$ cat config.mk
export PLATFORM = ihp-sg13g2
export DESIGN_NAME = tdm_demux
export DESIGN_NICKNAME = d
export VERILOG_FILES = /design/src/rtl/tdm_demux.sv
export SDC_FILE = /design/constraint.sdc
export NUM_CORES = 1
export LEC_CHECK = 0
export BUFFER_PORTS_ARGS = -buffer_cell sg13g2_buf_2
export CORE_MARGIN = 35
export CORE_UTILIZATION = 45
export DETAILED_ROUTE_END_ITERATION = 7
export GPL_ROUTABILITY_DRIVEN = 0
export PLACE_DENSITY_LB_ADDON = 0.15
export RECOVER_POWER = 50
export SYNTH_ARGS = -nofsm -noshare
export SYNTH_HDL_FRONTEND = slang
export SYNTH_SLANG_ARGS = --single-unit
$ cat constraint.sdc
create_clock -name clk -period 1 [get_ports clk]
set_input_delay 0.1 -clock clk [delete_from_list [all_inputs] [get_ports clk]]
set_output_delay 0.1 -clock clk [all_outputs]
set_load 0.1 [all_outputs]
$ cat src/rtl/tdm_demux.sv
// tdm_demux: word-serial TDM demultiplexer with frame hunt/lock.
// Ports: clk, rst_n, din/din_valid/frame_sync in; dout/dout_valid/locked/frame_err out.
module tdm_demux #(
  parameter int CHANNELS = 4,
  parameter int WIDTH    = 8
) (
  input  logic                      clk,
  input  logic                      rst_n,
  input  logic [WIDTH-1:0]          din,
  input  logic                      din_valid,
  input  logic                      frame_sync,
  output logic [CHANNELS*WIDTH-1:0] dout,
  output logic                      dout_valid,
  output logic                      locked,
  output logic                      frame_err
);

  localparam int SW = $clog2(CHANNELS);
  localparam logic [SW-1:0] LAST = SW'(CHANNELS - 1);

  typedef enum logic {
    HUNT = 1'b0,
    LOCK = 1'b1
  } state_t;

  state_t state;
  state_t state_nx;

  logic [SW-1:0] slot;
  logic [SW-1:0] slot_nx;

  logic [WIDTH-1:0] shadow [CHANNELS-1];

  logic at_first;
  logic at_last;
  logic start;
  logic store;
  logic done;
  logic err;

  logic [CHANNELS*WIDTH-1:0] frame;

  assign at_first = (slot == '0);
  assign at_last  = (slot == LAST);

  always_ff @(posedge clk or negedge rst_n) begin
    if (!rst_n) begin
      state <= HUNT;
    end else begin
      state <= state_nx;
    end
  end

  // A missing sync at slot 0 is the only way out of LOCK;
  // an early sync re-locks in place.
  always_comb begin
    state_nx = state;
    unique case (state)
      HUNT: begin
        if (din_valid && frame_sync) begin
          state_nx = LOCK;
        end
      end
      LOCK: begin
        if (din_valid && !frame_sync && at_first) begin
          state_nx = HUNT;
        end
      end
    endcase
  end

  // Per-word event decode. A sync at the last slot is an
  // early sync, so done requires frame_sync low.
  always_comb begin
    start = 1'b0;
    store = 1'b0;
    done  = 1'b0;
    err   = 1'b0;
    if (din_valid) begin
      unique case (state)
        HUNT: begin
          start = frame_sync;
        end
        LOCK: begin
          start = frame_sync;
          err   = frame_sync ? !at_first : at_first;
          store = !frame_sync && !at_first && !at_last;
          done  = !frame_sync && at_last;
        end
      endcase
    end
  end

  always_comb begin
    slot_nx = slot;
    if (start) begin
      slot_nx = SW'(1);
    end else if (store) begin
      slot_nx = slot + SW'(1);
    end else if (done) begin
      slot_nx = '0;
    end
  end

  always_ff @(posedge clk or negedge rst_n) begin
    if (!rst_n) begin
      slot <= '0;
    end else begin
      slot <= slot_nx;
    end
  end

  always_ff @(posedge clk or negedge rst_n) begin
    if (!rst_n) begin
      for (int k = 0; k < CHANNELS - 1; k++) begin
        shadow[k] <= '0;
      end
    end else begin
      for (int k = 0; k < CHANNELS - 1; k++) begin
        if (start && k == 0) begin
          shadow[k] <= din;
        end else if (store && slot == SW'(k)) begin
          shadow[k] <= din;
        end
      end
    end
  end

  // Last channel bypasses the shadow buffer.
  always_comb begin
    frame = '0;
    for (int k = 0; k < CHANNELS - 1; k++) begin
      frame[k*WIDTH +: WIDTH] = shadow[k];
    end
    frame[(CHANNELS-1)*WIDTH +: WIDTH] = din;
  end

  always_ff @(posedge clk or negedge rst_n) begin
    if (!rst_n) begin
      dout       <= '0;
      dout_valid <= 1'b0;
      frame_err  <= 1'b0;
      locked     <= 1'b0;
    end else begin
      if (done) begin
        dout <= frame;
      end
      dout_valid <= done;
      frame_err  <= err;
      locked     <= (state_nx == LOCK);
    end
  end

endmodule

## Word-level counts from Yosys, hierarchy flattened

Cells that the tools add are included.

| operators by class | value |
|---|---|
| muxes and demuxes | 16 |
| reduce and logical (&&, ||, !) cells | 15 |
| bitwise operators | 1 |
| equal/unequal tests | 3 |
| add/sub/neg operators | 1 |

Operators with widths:

| cell | count |
|---|---|
| 2-to-1 mux 8 bit | 2 |
| 2-to-1 mux 1 bit | 10 |
| logical AND 1 bit | 9 |
| 2-to-1 mux 2 bit | 3 |
| == test 2 bit, second input constant | 2 |
| zero test 1 bit | 3 |
| nonzero test 3 bit | 1 |
| adder 2 x 1 -> 2 bit, second input constant | 1 |
| == test 2 x 1 -> 1 bit, second input constant | 1 |
| zero test 2 bit | 1 |
| case mux 1 bit (2 select lines) | 1 |
| nonzero test 2 bit | 1 |
| NOT 1 bit | 1 |

| storage, ports and cells | value |
|---|---|
| logic and storage cells | 44 |
| flip-flop bits (word level) | 61 |
| input port bits | 12 |
| output and inout port bits | 35 |

## Longest topological paths before layout

Gate-level depths: netlist of the first run.

| logic depth | value |
|---|---|
| depth after elaboration | 9 |
| gate-level depth with buffers | 6 |
| mapped depth without buffers | 4 |

## Worst setup path after synthesis of the first run

No wires, ideal clock.

| path | value |
|---|---|
| path type | reg-to-reg |
| start point | reg locked (netlist name) |
| end point | reg dout[10] |
| path slack | -0.320 ns |
| buffers on the path | 2 |
| cell stages (with the launch flop) | 7 |
| data arrival time | 1.194 ns |
| library setup time | 0.126 ns |
| cells stage by stage | dfrbpq_1 -> nand2_1 -> or3_1 -> buf_8 -> inv_16 -> buf_16 -> mux2_1 |

RTL lines:

| what | line | source |
|---|---|---|
| end signal, assigned | 146 | `dout <= frame;` |
| end, declared | 12 | `output logic [CHANNELS*WIDTH-1:0] dout,` |

==> run summary, run 1 <==
GLOBAL ROUTE
----------------------------------------------------------------------------------------
Pin count of the biggest net entering global routing                                  17
Number of antenna violations at the first check in global routing                      0
Number of global-route vias before repair                                          1,620
Global route overflow                                                                  0
Global-route wire length before repair                                         12,200 um
Overall global routing resource usage                                              4.04%

ROUTING
----------------------------------------------------------------------------------------
Wirelength per Cell                                                              32.9 um
Via count normalized by instance count                                              5.58
Final wirelength                                                                 8250 um
Number of vias in the routed layout                                                1,400
DRC                                                                                    0
Antenna Violating Nets Remaining                                                       0
Detailed router's first-iteration violation count                                     38
Number of search-and-repair iterations in the first detailed-routing pass              4

YOSYS
----------------------------------------------------------------------------------------
#FFs+latches synth                                                                    61
Portion of the post-synthesis area used by sequential elements                     67.9%
Cell area after synthesis                                                       4400 um2
Syn. warnings                                                                          1
Yosys cell types                                                                      19
Most repeated cell in the gate-level netlist after synthesis                    dfrbpq_1
Syn Area/Cell                                                                   30.5 um2
Post-synthesis instance total                                                        144
Post-synth net total                                                                 156
Leading cell types by count after synthesis                                 61 x dfrbpq_1, 44 x mux2_1, 13 x mux2_2
Top area cells in the synthesized netlist                                   dfrbpq_1 68%, mux2_1 18%, mux2_2 5.9%, buf_16 2.1%, nand2_1 0.99%
Cell taking the most area after synthesis                                       dfrbpq_1
Proportion of netlist area held by the largest area contributor                    67.9%
Flip-flop cell with the highest count after synthesis                           dfrbpq_1

POWER
----------------------------------------------------------------------------------------
Sw Share                                                                           34.5%
Leakage Power                                                                     279 nW
Sequential share of power                                                          46.9%
Fraction of power consumed by combinational cells                                  34.0%
Power per cell area                                                          1920 nW/um2
Clock network fraction of total power                                              19.2%
Maximum resistive drop on vdd                                                    15.8 mV
Switching power                                                                  3.72 mW
Power Internal                                                                   7.05 mW

CLOCKING
----------------------------------------------------------------------------------------
Buffer depth of the longest clock path                                                 2
Clock root buffer                                                                  buf_4
Number of CTS-inserted buffers                                                        17
Clk pin slew, worst setup/hold paths                                             0.03 ns
Skew-Pair Late Insertion Delay                                                   0.33 ns
Total clock sinks                                                                     61
Clock tree from TritonCTS                                                          built
Deepest level of the CTS H-tree                                                        4

CRITICAL PATH
----------------------------------------------------------------------------------------
Cell chain of the critical path                                             nand2_2 -> or3_1 -> buf_4 -> inv_16 -> buf_8 -> mux2_2
Reg-to-Reg End                                                                   dout[3]
Cell depth of the worst flop-to-flop path                                              6
Startpoint type of the worst setup path                                             flop
Setup CP Type                                                               flop to flop
Reg-to-reg setup timing slack                                                    0.04 ns
Library cell contributing the largest single delay on the critical path         dfrbpq_2
Combined buffer and inverter count along the critical path                             3
Biggest fanout along the worst timing path                                             7
RR Startpoint                                                                     locked
Crit path max-delay family                                                  buffers and inverters
Critical Path End Type                                                              flop
CP peak stage delay                                                              0.22 ns
Data required time at the worst endpoint                                         1.21 ns
WP data arrival                                                                  1.17 ns

LAYOUT
----------------------------------------------------------------------------------------
Nets                                                                                 250
Antenna cells                                                                          0
Area overhead of the layout relative to synthesis                                  27.2%
Proportion of layout cells with a drive suffix above 1                             35.9%
Post-Route Utilization                                                             60.2%
Non-filler cells in the finished layout                                              251

PLACEMENT
----------------------------------------------------------------------------------------
Number of input and output port buffers inserted                                      46
Count of placed standard cells including taps                                        209
Half-perimeter wire length after detailed placement                              6330 um

TIMING
----------------------------------------------------------------------------------------
Worst-case headroom to the max-slew limit                                          90.8%
Slew of the pin with the lowest slew margin                                     0.230 ns
Crit share post-route                                                              96.4%
Final min period                                                                0.964 ns
Final setup skew                                                              0.00442 ns
Setup repair after global routing missed its margin                                 true
Total setup violations reported at the end of the flow                                 0
Final-report hold violation count                                                      0
Pins over their fanout limit                                                           1
Max Clk Rate                                                                    1040 MHz
Final Max Slew Viols                                                                   0

FLOORPLANNING
----------------------------------------------------------------------------------------
N_taps                                                                                 0
Initial Util                                                                       47.3%
Chip width                                                                        169 um
Core Box Area                                                                   9300 um2
Die Footprint                                                                 28,500 um2
I/O Pins                                                                              47
Die Height                                                                        169 um
Placement Rows                                                                        25

OUTCOME
----------------------------------------------------------------------------------------
Violations in the final reports                                             fanout limit
Status                                                                      finished with violations

RUN
----------------------------------------------------------------------------------------
Max-cap violation count                                                                0

HOLD PATH
----------------------------------------------------------------------------------------
Worst Hold Class                                                            input port to async pin

flip-flops by register name, summed over array words and instances, names as in the netlist:
name	cells
frame	24
dout_valid	1
dout	32
frame_err	1
locked	1
slot	2
logic make-up (layout without fill, tap and decap cells):
| kind of cell | count (synthesis) | count (layout) | synth area share, % |
|---|---|---|---|
| multiplexers | 57 | 57 | 24.1 |
| buffers and inverters | 7 | 114 | 3.80 |
| flip-flops | 61 | 61 | 67.9 |
| AO/OA/AOI/OAI | 3 | 3 | 0.619 |
| XOR/XNOR | 1 | 1 | 0.330 |
| AND/OR/NAND/NOR | 15 | 15 | 3.26 |
stage by stage:
stage | hold slack [ns] | instance area, um2 | setup slack [ns] | total power, mW | setup TNS, ns
2_1_floorplan | 0.181 | 4400 | -0.0804 | 7.90 | -1.50
6_report | 0.0686 | 5590 | 0.0364 | 10.8 | 0
3_3_place_gp | 0.308 | 5000 | 0.0634 | 8.72 | 0
5_1_grt | 0.0691 | 5590 | -0.00387 | 11.1 | -0.00653
3_5_place_dp | 0.308 | 5000 | 0.0219 | 8.78 | 0
4_1_cts | 0.0203 | 5650 | 0.00546 | 10.9 | 0
metal layers:
| layer | GRT usage (%) | wire length [um] | vias up |
|---|---|---|---|
| Metal3 | 6.06 | 3460 | 2 |
| Metal1 | - | - | 756 |
| Metal4 | 0 | 8 | 0 |
| Metal2 | 10.6 | 4780 | 642 |
| Metal5 | 0 | 0 | - |
worst register-to-register path: cells and delay by family (launching register included):
kind | cells | stage delay, ns
multiplexers | 1 | 0.17
AND/OR/NAND/NOR | 2 | 0.22
flip-flops | 1 | 0.22
buffers and inverters | 3 | 0.23
final cells by class:
class | count | area, um2
clock buffer | 29 | 479
clock inverter | 3 | 16.3
fill | 447 | 3710
inverter | 3 | 45.4
multi-input combinational | 76 | 1250
sequential | 61 | 2990
timing repair buffer | 79 | 816
cells in the final DEF (no fill, tap or decap), drive strengths merged:
| cell type | instances |
|---|---|
| nand3b | 1 |
| buf | 99 |
| nand2 | 6 |
| mux2 | 57 |
| nand2b | 2 |
| inv | 6 |
| or3 | 1 |
| nor3 | 1 |
| dlygate4sd3 | 9 |
| nor2 | 3 |
| nor2b | 1 |
| dfrbpq | 61 |
| xnor2 | 1 |
| o21ai | 3 |
power groups by stage:
stage	sequential, mW	clock (mW)	combinational, mW
3_5_place_dp	5.08	0	3.70
5_1_grt	5.13	2.21	3.80
2_1_floorplan	7.14	0	0.753
3_3_place_gp	5.05	0	3.67
6_report	5.04	2.06	3.66
4_1_cts	5.06	2.10	3.73
what timing repair did:
action	in CTS	in global routing
hold endpoints to repair	33	0
resized for setup	0	1
setup buffers	0	1
endpoints found under the setup margin	0	11
hold buffers	9	0
how the worst max path moves through the flow:
stage | from | to | cells after the start
detailed placement | locked | dout[23] | 5
finish | locked | dout[3] | 6
floorplan | locked | dout[10] | 6
CTS | locked | dout[31] | 5
global route | slot[0] | frame[21] | 5
global placement | frame_sync | dout[23] | 6
No activity file was read; power rests on OpenSTA's default activity.
==> run 2, diff against run 1 <==
--- a/config.mk
+++ b/config.mk
@@ -8,9 +8,10 @@
 export BUFFER_PORTS_ARGS = -buffer_cell sg13g2_buf_2
 export CORE_MARGIN = 35
 export CORE_UTILIZATION = 45
+export CTS_BUF_LIST = sg13g2_buf_8
 export DETAILED_ROUTE_END_ITERATION = 7
 export GPL_ROUTABILITY_DRIVEN = 0
-export PLACE_DENSITY_LB_ADDON = 0.15
+export PLACE_DENSITY_LB_ADDON = 0.08
 export RECOVER_POWER = 50
 export SYNTH_ARGS = -nofsm -noshare
 export SYNTH_HDL_FRONTEND = slang
==> run 2 against run 1 <==
Wire length decreased by 3.4%. The flow still finishes with violations (fanout limit). Critical path depth unchanged. Clock power fell by 3%. Largest power group unchanged. Highest routed layer unchanged. Die area is the same. Count of clock-buffer cells in the layout fell by 12. Via count up 0.14%. Non-clock buffer count is 4 lower. Sequential share of layout area grew 1.5 points.
==> run summary, run 2 (synthesis gave the netlist of run 1 again) <==
FLOORPLANNING
----------------------------------------------------------------------------------------
Placement Rows                                                                        25
Chip width                                                                        169 um
I/O Pins                                                                              47
N_taps                                                                                 0
Initial Util                                                                       47.3%
Core Box Area                                                                   9300 um2
Die Footprint                                                                 28,500 um2
Die Height                                                                        169 um

PLACEMENT
----------------------------------------------------------------------------------------
Half-perimeter wire length after detailed placement                              6140 um
Number of input and output port buffers inserted                                      46
Placed Instance Area                                                            4960 um2
Worst Setup Slack post-DPL                                                    0.00921 ns

ROUTING
----------------------------------------------------------------------------------------
Final wirelength                                                                 7970 um
Number of vias in the routed layout                                                1,402
Detailed router's first-iteration violation count                                     54
DRC                                                                                    0
Wirelength per Cell                                                              32.2 um
Antenna Violating Nets Remaining                                                       0
Number of search-and-repair iterations in the first detailed-routing pass              4
Via count normalized by instance count                                              5.68

LAYOUT
----------------------------------------------------------------------------------------
Area overhead of the layout relative to synthesis                                  23.8%
Antenna cells                                                                          0
Commonest non-fill, non-tap cells in the layout                             58 x dfrbpq_1, 44 x mux2_1, 42 x buf_2
Fin area                                                                        5450 um2
Post-Route Utilization                                                             58.6%
Nets                                                                                 246
Commonest non-fill, non-tap cell in the layout                                  dfrbpq_1
Proportion of layout cells with a drive suffix above 1                             34.0%
# fillers                                                                            470
Multi-input logic area                                                          1250 um2
Largest register FFs                                                                  32
Register Area                                                                   2990 um2
Most flops, register                                                                dout

HOLD PATH
----------------------------------------------------------------------------------------
Startpoint of the tightest hold check path                                     din_valid
Worst Hold Class                                                            input port to flop

CLOCKING
----------------------------------------------------------------------------------------
Clock tree from TritonCTS                                                          built
Buffer depth of the longest clock path                                                 2
Deepest level of the CTS H-tree                                                        4
Total clock sinks                                                                     61
Clock root buffer                                                                  buf_8
Skew-Pair Late Insertion Delay                                                   0.22 ns
Number of CTS-inserted buffers                                                        17
Hold-fix buffer count after cts                                                        0
Clk pin slew, worst setup/hold paths                                             0.03 ns

OUTCOME
----------------------------------------------------------------------------------------
Status                                                                      finished with violations
Violations in the final reports                                             fanout limit

GLOBAL ROUTE
----------------------------------------------------------------------------------------
Overall global routing resource usage                                              4.00%
Global-route wire length before repair                                         11,800 um
Pin count of the biggest net entering global routing                                  17
Number of global-route vias before repair                                          1,589
Global route overflow                                                                  0
Number of antenna violations at the first check in global routing                      0

CRITICAL PATH
----------------------------------------------------------------------------------------
Setup CP Type                                                               flop to flop
Cell chain of the critical path                                             nand2_2 -> or3_1 -> buf_8 -> inv_16 -> buf_2 -> mux2_1
Library cell contributing the largest single delay on the critical path         dfrbpq_2
WP data arrival                                                                  1.07 ns
Launch point of the critical path                                                 locked
RR Startpoint                                                                     locked
Critical Path End Type                                                              flop
Startpoint type of the worst setup path                                             flop
Biggest fanout along the worst timing path                                             8
CP peak stage delay                                                              0.19 ns
Reg-to-reg setup timing slack                                                    0.03 ns
Data required time at the worst endpoint                                         1.10 ns

RUN
----------------------------------------------------------------------------------------
Max-cap violation count                                                                0

TIMING
----------------------------------------------------------------------------------------
Final Max Slew Viols                                                                   0
Total setup violations reported at the end of the flow                                 0
Slew of the pin with the lowest slew margin                                     0.427 ns
Crit share post-route                                                              96.5%
Post-route setup slack                                                         0.0347 ns
Final min period                                                                0.965 ns
Max Clk Rate                                                                    1040 MHz
Final setup skew                                                              0.00315 ns
Worst slack on hold paths                                                      0.0895 ns
Worst-case headroom to the max-slew limit                                          83.0%
Final-report hold violation count                                                      0
Pins over their fanout limit                                                           1

POWER
----------------------------------------------------------------------------------------
Final Power                                                                      10.7 mW
Leakage Power                                                                     281 nW
Power per cell area                                                          1960 nW/um2
Maximum resistive drop on vdd                                                    11.6 mV

[run 2: worst max-delay path, delay by kind of cell, from the launching register on]
family | cells | cell delay, ns
multiplexers | 1 | 0.16
flip-flops | 1 | 0.19
buffers and inverters | 3 | 0.24
AND/OR/NAND/NOR | 2 | 0.25
[run 2: worst paths after layout]
check | end | cells after the start
min in group asynchronous | frame[23] | 1
worst min-delay path | frame_err | 3
max in group asynchronous | frame[11] | 3
worst min register to register | dout[27] | 1
worst max register to register | dout[7] | 6
worst max-delay path | dout[7] | 6
[run 2: power breakdown]
group	total, mW	switching, mW	internal (mW)
Clock	1.99	0.716	1.28
Combinational	3.61	2.64	0.975
Sequential	5.05	0.338	4.71
[run 2: cell type report]
cell class	instances	area share, %
sequential	61	55.0
multi-input combinational	76	22.9
timing repair buffer	75	12.4
clock buffer	17	7.36
clock inverter	15	1.50
inverter	3	0.833
[run 2: per-layer routing]
| metal | wire length, um | share of wire (%) | GRT usage [%] | up-vias |
|---|---|---|---|---|
| Metal1 | - | - | - | 749 |
| Metal2 | 4310 | 54 | 9.74 | 645 |
| Metal3 | 3630 | 46 | 6.60 | 8 |
| Metal4 | 23 | 0.29 | 0 | 0 |
| Metal5 | 0 | 0 | 0 | - |
[run 2: metrics by stage]
step,TNS [ns],std cells
after global placement,0,208
after detailed placement,0,208
final,0,247
after CTS,0,240
after global routing,-0.0425,247
after floorplan,-1.50,144
[run 2: repair_timing]
action                                  in CTS  in global routing
setup buffers                                0                  7
cloned                                       0                  0
endpoints found under the setup margin       1                 20
resized for setup                            1                  3
pin swaps                                    0                  3
==> run 3, diff against run 2 <==
--- a/config.mk
+++ b/config.mk
@@ -5,6 +5,8 @@
 export SDC_FILE = /design/constraint.sdc
 export NUM_CORES = 1
 export LEC_CHECK = 0
+export ABC_AREA = 1
+export ABC_CLOCK_PERIOD_IN_PS = 1100
 export BUFFER_PORTS_ARGS = -buffer_cell sg13g2_buf_2
 export CORE_MARGIN = 35
 export CORE_UTILIZATION = 45
==> constraint.sdc (replaced) <==
create_clock -name clk -period 1.1 [get_ports clk]
set_input_delay 0.11 -clock clk [delete_from_list [all_inputs] [get_ports clk]]
set_output_delay 0.11 -clock clk [all_outputs]
set_load 0.1 [all_outputs]
==> run 3 against run 2 <==
Highest routed layer unchanged. Utilization about the same. Non-clock buffer count increased by 2. Synthesized area grew 1.7%. Count of clock-buffer cells in the layout unchanged. The run still ends with fanout limit unresolved. Flip-flop and latch count is the same. Cell count increased by 40%. Critical endpoint is now dout[22]. Wire length increased by 12%. Die area rose by 0.99%. Total power fell by 12%. First-iteration DRC count is 20% higher. Combinational power is 16% lower.
==> run summary, run 3 <==
YOSYS
----------------------------------------------------------------------------------------
Cell area after synthesis                                                       4470 um2
#FFs+latches synth                                                                    61
Cell taking the most area after synthesis                                       dfrbpq_1
Syn. warnings                                                                          1
Post-synthesis instance total                                                        248
Post-synth net total                                                                 260
Top area cells in the synthesized netlist                                   dfrbpq_1 67%, nand2_1 11%, o21ai_1 10%, inv_1 4.6%, buf_4 2.3%
Yosys cell types                                                                      15
Leading cell types by count after synthesis                                 68 x nand2_1, 61 x dfrbpq_1, 51 x o21ai_1
Syn Area/Cell                                                                   18.0 um2
Portion of the post-synthesis area used by sequential elements                     66.8%
Flip-flop cell with the highest count after synthesis                           dfrbpq_1
Most repeated cell in the gate-level netlist after synthesis                     nand2_1
Proportion of netlist area held by the largest area contributor                    66.8%

PLACEMENT
----------------------------------------------------------------------------------------
Worst Setup Slack post-DPL                                                      0.126 ns
Half-perimeter wire length after detailed placement                              6800 um
Count of placed standard cells including taps                                        314
Number of input and output port buffers inserted                                      46
Placed Instance Area                                                            5050 um2

CLOCKING
----------------------------------------------------------------------------------------
Clk pin slew, worst setup/hold paths                                             0.03 ns
Deepest level of the CTS H-tree                                                        4
Number of CTS-inserted buffers                                                        17
Buffer depth of the longest clock path                                                 2
Post-CTS resize count                                                                  0
Skew-Pair Late Insertion Delay                                                   0.22 ns
Hold-fix buffer count after cts                                                        0
Clock tree from TritonCTS                                                          built
Total clock sinks                                                                     61
Setup repair bufs after CTS                                                            0
Clock root buffer                                                                  buf_8

CRITICAL PATH
----------------------------------------------------------------------------------------
CP endpoint                                                                     dout[22]
Critical path's most frequent cell                                                 buf_4
CP peak stage delay                                                              0.19 ns
Biggest fanout along the worst timing path                                             8
RR Startpoint                                                                     locked
Setup CP Type                                                               flop to flop
Library cell contributing the largest single delay on the critical path         dfrbpq_2
Cell chain of the critical path                                             nand2_2 -> nor2_2 -> nand2b_2 -> buf_4 -> buf_4 -> o21ai_1
Cell depth of the worst flop-to-flop path                                              6
Data required time at the worst endpoint                                         1.19 ns
Startpoint type of the worst setup path                                             flop
Critical Path End Type                                                              flop
Reg-to-reg setup timing slack                                                    0.13 ns
Launch point of the critical path                                                 locked
WP data arrival                                                                  1.06 ns
Reg-to-Reg End                                                                  dout[22]

TIMING
----------------------------------------------------------------------------------------
Worst-case headroom to the max-slew limit                                          83.1%
Setup repair after global routing missed its margin                                false
Max Clk Rate                                                                    1030 MHz
Total setup violations reported at the end of the flow                                 0
Final setup skew                                                              0.00284 ns
Post-route setup slack                                                          0.127 ns
Worst slack on hold paths                                                      0.0750 ns
Slew of the pin with the lowest slew margin                                     0.424 ns
Final-report hold violation count                                                      0
Final min period                                                                0.973 ns
Pins over their fanout limit                                                           1
Setup Total Neg Slack                                                               0 ns
Crit share post-route                                                              88.5%
Final Max Slew Viols                                                                   0

LAYOUT
----------------------------------------------------------------------------------------
Multi-input logic area                                                          1140 um2
Fin area                                                                        5500 um2
Most flops, register                                                                dout
Commonest non-fill, non-tap cell in the layout                                   nand2_1
Proportion of layout cells with a drive suffix above 1                             19.4%
Largest register FFs                                                                  32
Area overhead of the layout relative to synthesis                                  22.9%
Non-filler cells in the finished layout                                              346
Nets                                                                                 345
Commonest non-fill, non-tap cells in the layout                             68 x nand2_1, 60 x dfrbpq_1, 53 x inv_1
Antenna cells                                                                          0
Post-Route Utilization                                                             58.5%
Register Area                                                                   2990 um2
# fillers                                                                            513

GLOBAL ROUTE
----------------------------------------------------------------------------------------
Global-route wire length before repair                                         13,600 um
Number of antenna violations at the first check in global routing                      0
Global route overflow                                                                  0
Overall global routing resource usage                                              4.39%
Pin count of the biggest net entering global routing                                  17
Number of global-route vias before repair                                          1,985

FLOORPLANNING
----------------------------------------------------------------------------------------
Chip width                                                                        170 um
Die Height                                                                        170 um
I/O Pins                                                                              47
N_taps                                                                                 0
Die Footprint                                                                 28,800 um2
Initial Util                                                                       47.6%
Core Box Area                                                                   9390 um2
Placement Rows                                                                        25

ROUTING
----------------------------------------------------------------------------------------
DRC                                                                                    0
Antenna Violating Nets Remaining                                                       0
Final wirelength                                                                 8890 um
Number of search-and-repair iterations in the first detailed-routing pass              4
Number of vias in the routed layout                                                1,893
Wirelength per Cell                                                              25.7 um
Via count normalized by instance count                                              5.47
Detailed router's first-iteration violation count                                     65

POWER
----------------------------------------------------------------------------------------
Final Power                                                                      9.37 mW
Leakage Power                                                                     275 nW
Power per cell area                                                          1700 nW/um2
Maximum resistive drop on vdd                                                    18.0 mV

OUTCOME
----------------------------------------------------------------------------------------
Status                                                                      finished with violations
Violations in the final reports                                             fanout limit

HOLD PATH
----------------------------------------------------------------------------------------
Worst Hold Class                                                            input port to flop

RUN
----------------------------------------------------------------------------------------
Max-cap violation count                                                                0

==> run 3: changes by cell type in the layout (fill, tap and decap cells not counted), moves of 2 or more <==
cell / delta
inv_1: +36
mux2_2: -13
nand2_1: +63
buf_4: +5
buf_8: -3
dfrbpq_1: +2
dfrbpq_2: -2
buf_1: +4
nand3_1: +10
mux2_1: -44
buf_2: -4
o21ai_1: +48
==> run 3: how the worst min path moves through the flow <==
| stage | endpoint | cells after the start | from |
|---|---|---|---|
| 2_1_floorplan | dout[0] | 0 | rst_n |
| 3_5_place_dp | frame[20] | 2 | frame[20] |
| 5_1_grt | frame[17] | 3 | din[1] |
| 4_1_cts | frame[20] | 3 | din[4] |
| 3_3_place_gp | dout[4] | 2 | dout[4] |
| 6_report | frame[20] | 3 | din[4] |
==> run 3: layout make-up <==
cell class,count,share of cell area (%)
inverter,38,3.76
sequential,61,54.4
multi-input combinational,138,20.8
clock inverter,15,1.49
clock buffer,17,7.30
timing repair buffer,77,12.2
==> run 3: kinds of logic (layout without fill, tap and decap cells) <==
| kind of cell | after synthesis | in the layout | synth area share [%] |
|---|---|---|---|
| AOI/OAI and AO/OA | 53 | 53 | 10.8 |
| buffers and inverters | 49 | 147 | 7.59 |
| DFF | 61 | 61 | 66.8 |
| and+or+nand+nor | 85 | 85 | 14.8 |
==> run 3: report_power, final <==
group / total, mW / switching [mW] / internal (mW)
logic: 3.05 / 2.48 / 0.571
registers: 4.49 / 0.280 / 4.21
clock network: 1.83 / 0.666 / 1.16
total: 9.37 / 3.42 / 5.95
==> run 3: metal layers <==
metal / up-vias / track usage, % / wire length [um]
Metal4: 0 / 0 / 45
Metal3: 12 / 7.19 / 3930
Metal2: 868 / 10.7 / 4910
Metal5: - / 0 / 0
Metal1: 1013 / - / -
==> run 3: critical path: cells and delay by family (launching register included) <==
kind	cells	cell delay, ns
AND/OR/NAND/NOR	3	0.35
buffers and inverters	2	0.22
flip-flops	1	0.19
AO/OA/AOI/OAI	1	0.09
